File: config.mk
export PLATFORM = asap7
export DESIGN_NAME = instr_fetch_ctrl
export DESIGN_NICKNAME = d
export VERILOG_FILES = /design/src/rtl/instr_fetch_ctrl_pkg.sv /design/src/rtl/instr_fetch_ctrl_fifo2.sv /design/src/rtl/instr_fetch_ctrl.sv
export SDC_FILE = /design/constraint.sdc
export NUM_CORES = 1
export LEC_CHECK = 0
export BUFFER_PORTS_ARGS = -buffer_cell BUFx2_ASAP7_75t_R
export CORE_AREA = 1 1 15.6 11.5
export CORNER = WC
export DETAILED_ROUTE_END_ITERATION = 10
export DIE_AREA = 0 0 16.6 12.5
export PLACE_DENSITY = 0.69
export SYNTH_ARGS = -nofsm -noshare
export SYNTH_HDL_FRONTEND = slang
export SYNTH_SLANG_ARGS = --single-unit
File: constraint.sdc
# times in ps, capacitances in fF
create_clock -name clk -period 530 [get_ports clk]
set_input_delay 159 -clock clk [delete_from_list [all_inputs] [get_ports clk]]
set_output_delay 159 -clock clk [all_outputs]
set_load 1 [all_outputs]
File: src/rtl/instr_fetch_ctrl_pkg.sv
// Shared types and sizing for the instruction fetch controller.
package instr_fetch_ctrl_pkg;

   localparam int unsigned INSTR_W    = 16;
   localparam int unsigned ADDR_W     = 16;
   localparam int unsigned FIFO_DEPTH = 2;
   localparam int unsigned CNT_W      = $clog2(FIFO_DEPTH + 1);

   localparam logic [CNT_W-1:0] FULL_CNT = CNT_W'(FIFO_DEPTH);

   typedef enum logic [1:0] {
      StIdle,
      StRun,
      StHalted
   } fetch_state_e;

   typedef struct packed {
      logic [ADDR_W-1:0]  pc;
      logic [INSTR_W-1:0] instr;
   } fetch_entry_t;

   // Next sequential word address; wraps silently at the top of the space.
   function automatic logic [ADDR_W-1:0] pc_inc(input logic [ADDR_W-1:0] pc);
      return pc + ADDR_W'(1);
   endfunction

endpackage

File: src/rtl/instr_fetch_ctrl_fifo2.sv
// fetch_fifo2: two-entry {pc, instr} buffer between fetch and decode.
// A push is accepted when not full, or when full and a pop happens in the
// same cycle. Flush empties the buffer and wins over any push/pop.
module fetch_fifo2
   import instr_fetch_ctrl_pkg::*;
(
   input  logic               clk,
   input  logic               rst,
   input  logic               push,
   input  logic [ADDR_W-1:0]  push_pc,
   input  logic [INSTR_W-1:0] push_instr,
   input  logic               pop,
   input  logic               flush,
   output logic [CNT_W-1:0]   count,
   output logic [ADDR_W-1:0]  head_pc,
   output logic [INSTR_W-1:0] head_instr
);

   fetch_entry_t     entry_q [FIFO_DEPTH];
   logic             wr_ptr_q;
   logic             rd_ptr_q;
   logic [CNT_W-1:0] count_q;

   logic pop_ok;
   logic push_ok;

   // Qualify requests so a stray pop on empty or push on full cannot corrupt state.
   always_comb begin
      pop_ok  = pop && (count_q != '0);
      push_ok = push && ((count_q != FULL_CNT) || pop_ok);
   end

   // Storage, pointers and occupancy.
   always_ff @(posedge clk or posedge rst) begin
      if (rst) begin
         for (int i = 0; i < FIFO_DEPTH; i++) begin
            entry_q[i] <= '0;
         end
         wr_ptr_q <= 1'b0;
         rd_ptr_q <= 1'b0;
         count_q  <= '0;
      end else if (flush) begin
         wr_ptr_q <= 1'b0;
         rd_ptr_q <= 1'b0;
         count_q  <= '0;
      end else begin
         if (push_ok) begin
            entry_q[wr_ptr_q] <= '{pc: push_pc, instr: push_instr};
            wr_ptr_q          <= ~wr_ptr_q;
         end
         if (pop_ok) begin
            rd_ptr_q <= ~rd_ptr_q;
         end
         case ({push_ok, pop_ok})
            2'b10:   count_q <= count_q + CNT_W'(1);
            2'b01:   count_q <= count_q - CNT_W'(1);
            default: count_q <= count_q;
         endcase
      end
   end

   assign count      = count_q;
   assign head_pc    = entry_q[rd_ptr_q].pc;
   assign head_instr = entry_q[rd_ptr_q].instr;

endmodule

File: src/rtl/instr_fetch_ctrl.sv
// instr_fetch_ctrl: sequential instruction fetch with a 2-entry output buffer,
// redirect/flush, and halt/resume control.
// Optional feature: define IFETCH_PERF_EN to add the fetch_count output.
module instr_fetch_ctrl
   import instr_fetch_ctrl_pkg::*;
#(
   parameter logic [15:0] RESET_PC = 16'h0000
) (
   input  logic               clk,
   input  logic               rst,
   input  logic               start,
   input  logic               halt_req,
   input  logic               redirect_valid,
   input  logic [ADDR_W-1:0]  redirect_pc,
   output logic [ADDR_W-1:0]  imem_addr,
   input  logic [INSTR_W-1:0] imem_data,
   output logic               out_valid,
   input  logic               out_ready,
   output logic [INSTR_W-1:0] out_instr,
   output logic [ADDR_W-1:0]  out_pc,
   output logic               busy
`ifdef IFETCH_PERF_EN
   ,
   output logic [15:0]        fetch_count
`endif
);

   fetch_state_e      state_q;
   logic              busy_q;
   logic [ADDR_W-1:0] pc_q;
   logic [CNT_W-1:0]  count;

   logic pop;
   logic fetch;
   logic flush;

   // Buffer handshake, fetch qualification and redirect flush.
   always_comb begin
      out_valid = (count != '0);
      pop       = out_valid && out_ready;
      flush     = redirect_valid && (state_q != StIdle);
      fetch     = (state_q == StRun) && !redirect_valid &&
                  ((count != FULL_CNT) || pop);
   end

   // Control FSM; busy is registered alongside the state it reflects.
   always_ff @(posedge clk or posedge rst) begin
      if (rst) begin
         state_q <= StIdle;
         busy_q  <= 1'b0;
      end else begin
         case (state_q)
            StIdle: begin
               if (start) begin
                  state_q <= StRun;
                  busy_q  <= 1'b1;
               end
            end
            StRun: begin
               // halt wins over start; a concurrent redirect still lands via pc/flush
               if (halt_req) begin
                  state_q <= StHalted;
                  busy_q  <= 1'b0;
               end
            end
            StHalted: begin
               if (start || redirect_valid) begin
                  state_q <= StRun;
                  busy_q  <= 1'b1;
               end
            end
            default: begin
               state_q <= StIdle;
               busy_q  <= 1'b0;
            end
         endcase
      end
   end

   // Program counter: redirect loads in every state, otherwise advance on fetch.
   always_ff @(posedge clk or posedge rst) begin
      if (rst) begin
         pc_q <= RESET_PC;
      end else if (redirect_valid) begin
         pc_q <= redirect_pc;
      end else if (fetch) begin
         pc_q <= pc_inc(pc_q);
      end
   end

   fetch_fifo2 u_fifo (
      .clk        (clk),
      .rst        (rst),
      .push       (fetch),
      .push_pc    (pc_q),
      .push_instr (imem_data),
      .pop        (pop),
      .flush      (flush),
      .count      (count),
      .head_pc    (out_pc),
      .head_instr (out_instr)
   );

   assign imem_addr = pc_q;
   assign busy      = busy_q;

`ifdef IFETCH_PERF_EN
   logic [15:0] fetch_count_q;

   // Push counter; only reset clears it, redirects do not.
   always_ff @(posedge clk or posedge rst) begin
      if (rst) begin
         fetch_count_q <= '0;
      end else if (fetch) begin
         fetch_count_q <= fetch_count_q + 16'd1;
      end
   end

   assign fetch_count = fetch_count_q;
`endif

endmodule

Yosys cells after proc, flatten, opt, wreduce, memory -nomap -nowiden
Cells that the tools add are included.

Register bits after elaboration: 87. Bits of input ports: 38. Output and inout bits: 50. Logic and storage cells: 71.

Add/subtract/negate cells: 3. Magnitude comparators: 3. Eq/ne operators: 8. Mux-type cells: 22. Bitwise gates (word level): 5. Reductions and logical operators: 20.

Operator list (number): 32-bit 2-to-1 mux (4); 64-bit bitwise mux (1); 32-bit demux with 1-bit select (1); 16-bit 2-to-1 mux (2); 16-bit by 1-bit adder with 16-bit output, second input constant (1); 2-bit nonzero test (5); 2-bit 2-to-1 mux (4); 2-bit inequality test, second input constant (4); 1-bit logical AND (7); 1-bit 2-to-1 mux (7); 2-bit case mux with 3 select lines (1); 2-bit by 1-bit == test with 1-bit output, second input constant (2); 2-bit == test, second input constant (2); 2-bit >= comparator, second input constant (2); 1-bit inverter with 2-bit output (2); 2-bit case mux with 2 select lines (1); 1-bit logical OR (3); 1-bit inverter (3); 1-bit case mux with 3 select lines (1); 3-bit AND reduction (1); 3-bit nonzero test (1); 2-bit by 1-bit adder with 2-bit output, second input constant (1); 2-bit zero test (1); 2-bit by 1-bit less-than comparator with 1-bit output, second input constant (1); other kinds (3) (3).

Depth between registers and ports, before layout
Gate-level depths: netlist of run 1.

Word-level depth: 8. Depth in mapped cells: 7. Depth with buffers taken out: 5.

Modules after synthesis
A second synthesis of run 1 with hierarchy kept.

Cells, all modules: 517. Area, all modules: 70.101 um^2.

Modules (own cells, without submodules): fetch_fifo2 (times used 1, cells each 380, area an instance 52.765 um^2, seq. area each 25.777 um^2); instr_fetch_ctrl (times used 1, cells each 137, area an instance 17.336 um^2, seq. area each 6.823 um^2).

Least setup slack after synthesis of run 1
OpenSTA, ideal clock, no wires.

Path type: in2reg. Start: input redirect_valid. End: register u_fifo.entry_q[49] (netlist name). Setup time: 34.4 ps. Arrival time: 426.4 ps. Data required time: 495.6 ps. Setup slack: 69.3 ps. Stages: 6. Path buffers: 2. Path through: OR3x1 > OR3x1 > BUFx2 > BUFx3 > NAND2x1 > OA21x2.

Longest elaborated chain between the ends: 5. Elaborated cells between the ends (all ways): 7. Those cells by class: bitwise (1); reduce/logical (6).

RTL lines: start, declared (RTL line instr_fetch_ctrl.sv:13) `input logic redirect_valid,`; 1-bit zero test (RTL line instr_fetch_ctrl.sv:42) `fetch = (state_q == StRun) && !redirect_valid &&`; 1-bit logical AND (2 in a row) (RTL line instr_fetch_ctrl.sv:42); 1-bit logical AND (RTL line instr_fetch_ctrl_fifo2.sv:30) `push_ok = push && ((count_q != FULL_CNT) || pop_ok);`; 2-bit AND reduction (no line) (*); end signal, assigned by index (RTL line instr_fetch_ctrl_fifo2.sv:48) `entry_q[wr_ptr_q] <= '{pc: push_pc, instr: push_instr};`; end, declared (RTL line instr_fetch_ctrl_fifo2.sv:19) `fetch_entry_t entry_q [FIFO_DEPTH];`.

Mark *: on every way between the ends. The rest lies on a longest branch, timed or not. A chain may end at the register's enable or synchronous reset.

Worst setup path in the final report of run 1
Start: register u_fifo.rd_ptr_q. End: output out_pc[15].

Longest elaborated chain between the ends: 4.

RTL lines: start, declared (RTL line instr_fetch_ctrl_fifo2.sv:21) `logic rd_ptr_q;`; start signal, assigned (RTL line instr_fetch_ctrl_fifo2.sv:52) `rd_ptr_q <= ~rd_ptr_q;`; 1-bit inverter with 2-bit output (implied by the code) (RTL line instr_fetch_ctrl_fifo2.sv:63) `assign head_pc = entry_q[rd_ptr_q].pc;`; 32-bit 2-to-1 mux (implied by the code) (3 in a row) (RTL line instr_fetch_ctrl_fifo2.sv:63); end, declared (RTL line instr_fetch_ctrl.sv:20) `output logic [ADDR_W-1:0] out_pc,`.

No other way between the ends. The select of a mux whose other input is x is not followed.

==> flow_summary.ini, run 1 <==
[critical_path]
cpPeakStageDelay_ps = 111
cp-start-kind = register
critPathKind = reg -> out
cp_cell_sequence = BUFx3 -> BUFx12f -> NAND2x1 -> OA21x2 -> BUFx2
r2r_cells = 5
cp.arrival_ps = 374
r2r_end = imem_addr[12]
cp_max_fo = 11
cp_slowest_cell = DFFASRHQNx1
crit_path_start = u_fifo.rd_ptr_q
regToRegStartpoint = u_fifo.count[0]
worst_ep_required_time_ps = 371
crit_path_end_kind = output port
cp-endpoint = out_pc[15]
r2r_slack_ps = 80

[sta]
tightest_slew_ps = 173
maxSlewHeadroom_pct = 46.0
period_share_pct = 100
fmax_mhz = 1880
hold_viol = 0
rsz0062_at_grt = yes
fin_setup_tns_ps = -3.83
skew_ps = 6.78
period_needed_ps = 533
setup_viol = 4
finalWorstSetupSlack_ps = -2.52
finalMaxSlewViolations = 0

[yosys]
synth_common_cells = OA21x2, DFFASRHQNx1, NAND2x1, INVx1, OR3x1
async_flop_share_pct = 100
syn-instance-count = 472
synth.distinct_cells = 29
synthTopCellsByArea = DFFASRHQNx1, OA21x2, NAND2x1
synth_area_sq_um = 66.0
yosysMostFrequentCell = OA21x2
yosys.area.top_type = DFFASRHQNx1
ys_warn_count = 1
avgSynthCellArea_sq_um = 0.140
ys.flop_type = DFFASRHQNx1
ys_seq_area_share_pct = 49.4
yosysTopAreaCellShare_pct = 49.4
synth_seq_cells = 86

[global_routing]
grt_max_degree = 47
grt_use_total_pct = 8.28
grt_pass1_vias = 4552
grt_overflow = 0
grt_pass1_wl_mm = 2.22

[pwr]
power_frac_comb_pct = 50.3
power_frac_seq_pct = 38.0
power_density_mw_per_mm2 = 9700
leakage_nw = 715
p_sw_mw = 0.270
p_sw_share_pct = 34.7
intPower_mw = 0.506
clkPwrFrac_pct = 11.7
peakVddDrop_mv = 2.91

[floorplan]
dieWidth_microns = 16.6
start_util_pct = 44.3
rows = 38
die_area_sq_um = 208
fp.dieH_microns = 12.5
coreArea_sq_um = 149
io_pins = 88

[drt]
drtAntennaViolNets = 0
route.detailed.drc = 0
drt-initial-drc-count = 154
routed_wl_mm = 1.40
via_count = 4893
drt_first_pass_iters = 4
wire_per_inst_microns = 1.93
vias_per_cell = 6.75

[worst_hold_path]
hold_class = in -> reg

[clocking]
clockBufferDepth = 2
cts_htree_levels = 3
cts_tree = built
worstSkewPairLatency_ps = 95
clk_pin_slew_ps = 39
cts_sinks = 86
cts_root_buf = BUFx4
cts_buffers = 9
postCtsHoldBufs = 0

[status]
status = complete, but fails checks
violations = negative setup slack

[final_layout]
nNetsFinal = 682
area_growth_pct = 21.3
drive_gt1_share_pct = 37.1
diodes = 0
fillers = 822

[placed_design]
place.gp.congestion = 0.541
port_buffers = 87
dp_hpwl_microns = 973
pre_cts_ws_ps = 29.8

[run]
maxCapViolCount = 0
kinds of logic after synthesis:
kind of cell | Yosys count | synth area share (%)
xor gates and xnor gates | 1 | 0.243
and+or+nand+nor | 148 | 19.8
other | 1 | 0.0662
AOI/OAI and AO/OA | 145 | 22.9
buffers and inverters | 91 | 7.60
DFF | 86 | 49.4
cells in the final DEF (no fill, tap or decap), types with 2 or more instances in the layout:
master       count
OA21x2         101
BUFx2           89
DFFASRHQNx1     86
TIEHIx1         86
NAND2x1         85
INVx1           59
OR3x1           30
AO21x1          20
BUFx3           11
AO32x1           9
BUFx4            9
AND3x1           8
NOR2x1           7
OR2x2            6
AND2x2           4
AND4x1           4
OA211x2          4
AO221x1          3
AO22x1           3
BUFx6f           3
OR5x1            2
INVx4            2
BUFx8            2
INVx5            2
BUFx12f          2
worst max-delay path, delay by kind of cell, from the launching register on:
kind                   cells  cell delay, ps
AOI/OAI and AO/OA          1              35
and+or+nand+nor            1              20
DFF                        1             111
buffers and inverters      3             111
worst min-delay path by stage:
stage	start	endpoint	slack [ps]	depth (start not counted)
2_1_floorplan	u_fifo.entry_q[32]	u_fifo.entry_q[32]	102	2
3_3_place_gp	u_fifo.entry_q[49]	u_fifo.entry_q[49]	104	2
3_5_place_dp	u_fifo.entry_q[61]	u_fifo.entry_q[61]	105	2
4_1_cts	halt_req	state_q[1]	87	2
5_1_grt	halt_req	state_q[1]	82	2
6_report	halt_req	state_q[1]	90	2
repair_timing:
item | 4_1_cts | 5_1_grt
pin swaps | 0 | 4
setup buffers | 0 | 1
resized for setup | 4 | 17
endpoints found under the setup margin | 32 | 32
cloned | 0 | 2
power by group through the flow:
stage | clock (mW) | sequential [mW] | combinational [mW]
2_1_floorplan | 0 | 0.293 | 0.292
3_3_place_gp | 0 | 0.298 | 0.370
3_5_place_dp | 0 | 0.300 | 0.373
4_1_cts | 0.0929 | 0.296 | 0.377
5_1_grt | 0.0977 | 0.300 | 0.413
6_report | 0.0907 | 0.296 | 0.391
state kept, by name, summed over array words and instances, names as in the netlist:
signal / count
u_fifo.count: 2
u_fifo.wr_ptr_q: 1
u_fifo.entry_q: 64
state_q: 2
imem_addr: 16
u_fifo.rd_ptr_q: 1
metrics by stage:
| step | util (%) | std cells | instance area (sq um) | power [mW] | hold WS, ps |
|---|---|---|---|---|---|
| finish | 53.7 | 725 | 80.1 | 0.777 | 90.4 |
| global route | 53.7 | 725 | 80.1 | 0.811 | 81.9 |
| CTS | 53.2 | 722 | 79.3 | 0.765 | 87.0 |
| detailed placement | 52.0 | 706 | 77.5 | 0.673 | 105 |
| global placement | 52.0 | 706 | 77.5 | 0.668 | 104 |
| floorplan | - | 557 | 69.8 | 0.585 | 102 |
per-layer routing:
metal / track usage (%) / wire length, microns
M2: 19.5 / 558
M3: 15.4 / 648
M4: 3.51 / 145
M5: 2.29 / 47
M6: 0 / 0
M7: 0 / 0
area by class of cell:
type                       count  area (sq um)  share of cell area, %
clock buffer                  12          1.34                   1.68
clock inverter                 4         0.365                  0.455
sequential                    86          32.6                   40.7
tap                           76          2.22                   2.77
tie                           86          3.76                   4.70
inverter                      61          2.73                   3.40
multi-input combinational    294          28.4                   35.4
timing repair buffer         106          8.69                   10.9
Power figures use the tool's default switching activity.
==> inputs of run 2 (changes only) <==
- CORE_AREA: 1 1 15.6 11.5 -> 1 1 18.9 13.8
- DIE_AREA: 0 0 16.6 12.5 -> 0 0 19.9 14.8
- PLACE_DENSITY: 0.69 -> not set
==> run 2 against run 1 <==
Net effect: the flow now finishes without violations; clock power fell by 3.7%; flip-flop and latch count stayed put; register-to-register slack lost 11 ps; cell count increased by 2.8%; fmax increased by 2.1%; sequential power barely moved; critical endpoint is now out_instr[7]; largest cell class unchanged; largest power group unchanged.
==> flow_summary.ini, run 2 (synthesized netlist as in run 1, its figures left out) <==
[status]
status = completed

[clocking]
cts_root_buf = BUFx4
clockBufferDepth = 2
cts_htree_levels = 3
worstSkewPairLatency_ps = 96
postCtsHoldBufs = 0
clk_pin_slew_ps = 39
cts_tree = built
cts_sinks = 86
cts_buffers = 9

[drt]
wire_per_inst_microns = 2.07
route.m4.wl_microns = 140
wl_m2_microns = 701
route.detailed.drc = 0
vias_per_cell = 6.68
drt_first_pass_iters = 4
drtAntennaViolNets = 0
route.m3.wl_microns = 664
via_count = 4979
routed_wl_mm = 1.54
drt-initial-drc-count = 146

[critical_path]
cpPeakStageDelay_ps = 99
cpMostUsedCell = BUFx6f
crit_buf_inv = 3
cp_cell_sequence = BUFx6f -> BUFx6f -> NAND2x1 -> OA21x2 -> BUFx2
crit_family = buffers and inverters
cp_max_fo = 9
cp_slowest_cell = DFFASRHQNx1
cp-start-kind = register
critPathKind = reg -> out
cp.arrival_ps = 362
worst_ep_required_time_ps = 371
crit_path_end_kind = output port

[sta]
period_needed_ps = 521
period_share_pct = 98.4
rsz0062_at_grt = yes
fmax_mhz = 1920
maxSlewHeadroom_pct = 55.1
tightest_slew_ps = 144
setup_viol = 0
skew_ps = 6.32
finalWorstSetupSlack_ps = 8.53
hold_viol = 0
finalMaxSlewViolations = 0

[floorplan]
rows = 47
coreArea_sq_um = 227
fp.dieH_microns = 14.8
die_area_sq_um = 295
start_util_pct = 29.1
dieWidth_microns = 19.9
io_pins = 88

[placed_design]
dp_hpwl_mm = 1.01
pre_cts_ws_ps = 30.5
port_buffers = 87
place.gp.congestion = 0.541

[pwr]
leakage_nw = 723
power_density_mw_per_mm2 = 9660
p_total_mw = 0.782
peakVddDrop_mv = 1.77

[final_layout]
most-common-layout-cells = OA21x2, BUFx2, DFFASRHQNx1, TIEHIx1, NAND2x1
drive_gt1_share_pct = 37.8
diodes = 0
nNetsFinal = 684
regMostFlops = u_fifo.entry_q
area_growth_pct = 22.6
final_common_cell = OA21x2
largest_reg_flops = 64

[global_routing]
grt_overflow = 0
grt_pass1_vias = 4282
grt_max_degree = 39
grt_pass1_wl_mm = 2.26
grt_use_total_pct = 6.18

[worst_hold_path]
hold_class = in -> async

[run]
maxCapViolCount = 0
## run 2: through the flow
stage / area, sq um / utilization (%) / std cells / hold slack [ps] / TNS (ps)
floorplan: 69.8 / - / 557 / 102 / 0
global placement: 78.1 / 34.4 / 724 / 104 / 0
detailed placement: 78.1 / 34.4 / 724 / 104 / 0
CTS: 79.8 / 35.2 / 740 / 87.9 / -1.64
global route: 80.9 / 35.7 / 745 / 84.0 / -65.4
finish: 80.9 / 35.7 / 745 / 90.5 / 0
## run 2: path summary, 6_finish.rpt
check                                    from  slack, ps  cells past startpoint                 end
max reg2reg                      imem_addr[3]         69                      5       imem_addr[15]
min reg2reg                u_fifo.entry_q[38]        103                      2  u_fifo.entry_q[38]
min in group clk                     halt_req         91                      2          state_q[1]
max in group asynchronous                 rst        298                      3        imem_addr[7]
max                           u_fifo.rd_ptr_q          9                      5        out_instr[7]
min                                       rst         91                      2   u_fifo.entry_q[6]
## run 2: where the power goes
part | leakage (nW) | internal, mW | switching (mW) | total (mW)
logic | 478 | 0.220 | 0.179 | 0.400
registers | 219 | 0.250 | 0.0453 | 0.295
clock network | 25.5 | 0.0338 | 0.0534 | 0.0873
total | 723 | 0.504 | 0.278 | 0.782
## run 2: final cells by class
cell class | instances | area [sq um]
Clock buffer | 11 | 1.17
Clock inverter | 5 | 0.408
Fill cell | 1144 | 146
Inverter | 61 | 2.73
Multi-Input combinational cell | 294 | 28.5
Sequential cell | 86 | 32.6
Tap cell | 94 | 2.74
Tie cell | 86 | 3.76
Timing Repair Buffer | 108 | 8.98
## run 2: what timing repair did
action | 4_1_cts | 5_1_grt
setup buffers | 0 | 1
pin swaps | 0 | 0
gates resized for setup | 10 | 17
gates cloned | 0 | 4
endpoints found under the setup margin | 32 | 32
## run 2: per-layer routing
| metal | GRT usage, % | up-vias | share of wire [%] |
|---|---|---|---|
| M2 | 15.7 | 2814 | 45 |
| M4 | 2.25 | 54 | 9.1 |
| M7 | 0 | - | 0 |
| M6 | 0 | 0 | 0 |
| M1 | - | 1827 | - |
| M3 | 10.9 | 284 | 43 |
| M5 | 1.47 | 0 | 2.5 |
==> inputs of run 3 (changes only) <==
==> constraint.sdc (replaced) <==
# times in ps, capacitances in fF
create_clock -name clk -period 530 [get_ports clk]
set_input_delay 106 -clock clk [delete_from_list [all_inputs] [get_ports clk]]
set_output_delay 106 -clock clk [all_outputs]
set_load 1 [all_outputs]
==> run 3 against run 2 <==
Net effect: utilization decreased by 0.67 points; critical path depth decreased by 1; routed wire length decreased by 6.6%; first-iteration DRC count decreased by 62%; clock power decreased by 1%; flip-flop and latch count unchanged; count of clock-buffer cells in the layout decreased by 1; sequential share of layout area increased by 0.78 points; global-route usage about the same; cell count decreased by 1.2%; critical endpoint is now out_pc[6]; largest cell class unchanged; largest power group unchanged; highest routed layer unchanged.
==> flow_summary.ini, run 3 (synthesized netlist as in run 1, its figures left out) <==
[floorplan]
dieWidth_microns = 19.9
rows = 47
die_area_sq_um = 295
io_pins = 88
start_util_pct = 29.1
coreArea_sq_um = 227
fp.dieH_microns = 14.8

[sta]
skew_ps = 6.75
hold_viol = 0
setup_viol = 0
fin_setup_tns_ps = 0
finalMaxSlewViolations = 0
fmax_mhz = 2000
period_needed_ps = 499
maxSlewHeadroom_pct = 42.1
period_share_pct = 94.2
rsz0062_at_grt = no
tightest_slew_ps = 185

[clocking]
clockBufferDepth = 2
cts_tree = built
cts_buffers = 9
clk_pin_slew_ps = 40
cts-resized-gates = 0
cts_sinks = 86
cts_root_buf = BUFx4
cts_setup_buffers = 0
worstSkewPairLatency_ps = 97
postCtsHoldBufs = 0
cts_htree_levels = 3

[critical_path]
cpPeakStageDelay_ps = 104
cp_max_fo = 40
cp-start-kind = register
critPathKind = reg -> out
cp_cell_sequence = BUFx4f -> NAND2x1 -> OA21x2 -> BUFx2
crit_family = flip-flops
worst_ep_required_time_ps = 424
crit_path_end_kind = output port
crit_buf_inv = 2
cp_slowest_cell = DFFASRHQNx1
cp.arrival_ps = 393

[final_layout]
regMostFlops = u_fifo.entry_q
diodes = 0
multi_input_area_sq_um = 28.4
nNetsFinal = 675
final_common_cell = OA21x2
post-route-cell-area_sq_um = 79.4
most-common-layout-cells = OA21x2, BUFx2, DFFASRHQNx1, TIEHIx1, NAND2x1
drive_gt1_share_pct = 36.4
largest_reg_flops = 64
area_growth_pct = 20.2
fillers = 1145
regArea_sq_um = 32.6

[placed_design]
port_buffers = 87
dp_hpwl_mm = 1.01
dpl_cell_area_sq_um = 77.6
place.gp.congestion = 0.530

[global_routing]
grt_overflow = 0
grt_use_total_pct = 6.15
grt_pass1_wl_mm = 2.26
grt_max_degree = 54
grt_pass1_vias = 4352

[pwr]
power_frac_seq_pct = 39.1
power_density_mw_per_mm2 = 9460
p_sw_share_pct = 35.7
clkPwrFrac_pct = 11.5
power_frac_comb_pct = 49.4
intPower_mw = 0.482
p_sw_mw = 0.268
leakage_nw = 681
peakVddDrop_mv = 2.25

[drt]
routed_wl_mm = 1.44
route.detailed.drc = 0
drt-initial-drc-count = 55
drtAntennaViolNets = 0
route.m4.wl_microns = 115
route.m3.wl_microns = 617
wire_per_inst_microns = 1.96
wl_m2_microns = 666
highest_layer = M5
via_count = 4853
vias_per_cell = 6.59
drt_first_pass_iters = 4

[status]
status = completed

[worst_hold_path]
hold_class = in -> reg

[run]
maxCapViolCount = 0
-- run 3: layout make-up --
type                    count  area share (%)
flip-flops and latches     86            41.1
clock inverters             6           0.955
tie cells                  86            4.74
repair buffers             99            9.38
multi-input cells         294            35.7
inverters                  61            3.43
well taps                  94            3.45
clock buffers              10            1.25
-- run 3: through the flow --
step | setup WS, ps | total power [mW] | cells | util, % | hold WS (ps)
6_report | 30.6 | 0.751 | 736 | 35.0 | 38.9
5_1_grt | 4.25 | 0.786 | 736 | 35.0 | 31.2
4_1_cts | 11.3 | 0.758 | 736 | 35.0 | 35.0
3_5_place_dp | 49.2 | 0.672 | 720 | 34.2 | 104
3_3_place_gp | 57.4 | 0.671 | 720 | 34.2 | 104
2_1_floorplan | 24.8 | 0.586 | 557 | - | 102
-- run 3: layer usage --
layer | vias to the layer above | track usage, %
M7 | - | 0
M6 | 0 | 0
M5 | 0 | 1.59
M2 | 2741 | 15.9
M3 | 245 | 10.7
M4 | 58 | 2.12
M1 | 1809 | -
-- run 3: path summary, 6_finish.rpt --
kind | from | to | slack, ps | cells after the start
min in group asynchronous | rst | u_fifo.entry_q[32] | 45 | 2
setup reg to reg | state_q[0] | imem_addr[12] | 69 | 5
max in group asynchronous | rst | u_fifo.entry_q[13] | 335 | 3
setup / recovery | u_fifo.rd_ptr_q | out_pc[6] | 31 | 4
hold / removal | halt_req | state_q[1] | 39 | 2
hold reg to reg | u_fifo.entry_q[33] | u_fifo.entry_q[33] | 103 | 2
-- run 3: power by group through the flow --
stage                     clock (mW)  combinational [mW]  sequential (mW)
after global routing          0.0928               0.396            0.298
final                         0.0861               0.372            0.294
after global placement             0               0.373            0.298
after floorplan                    0               0.292            0.294
after CTS                     0.0887               0.375            0.294
after detailed placement           0               0.374            0.298
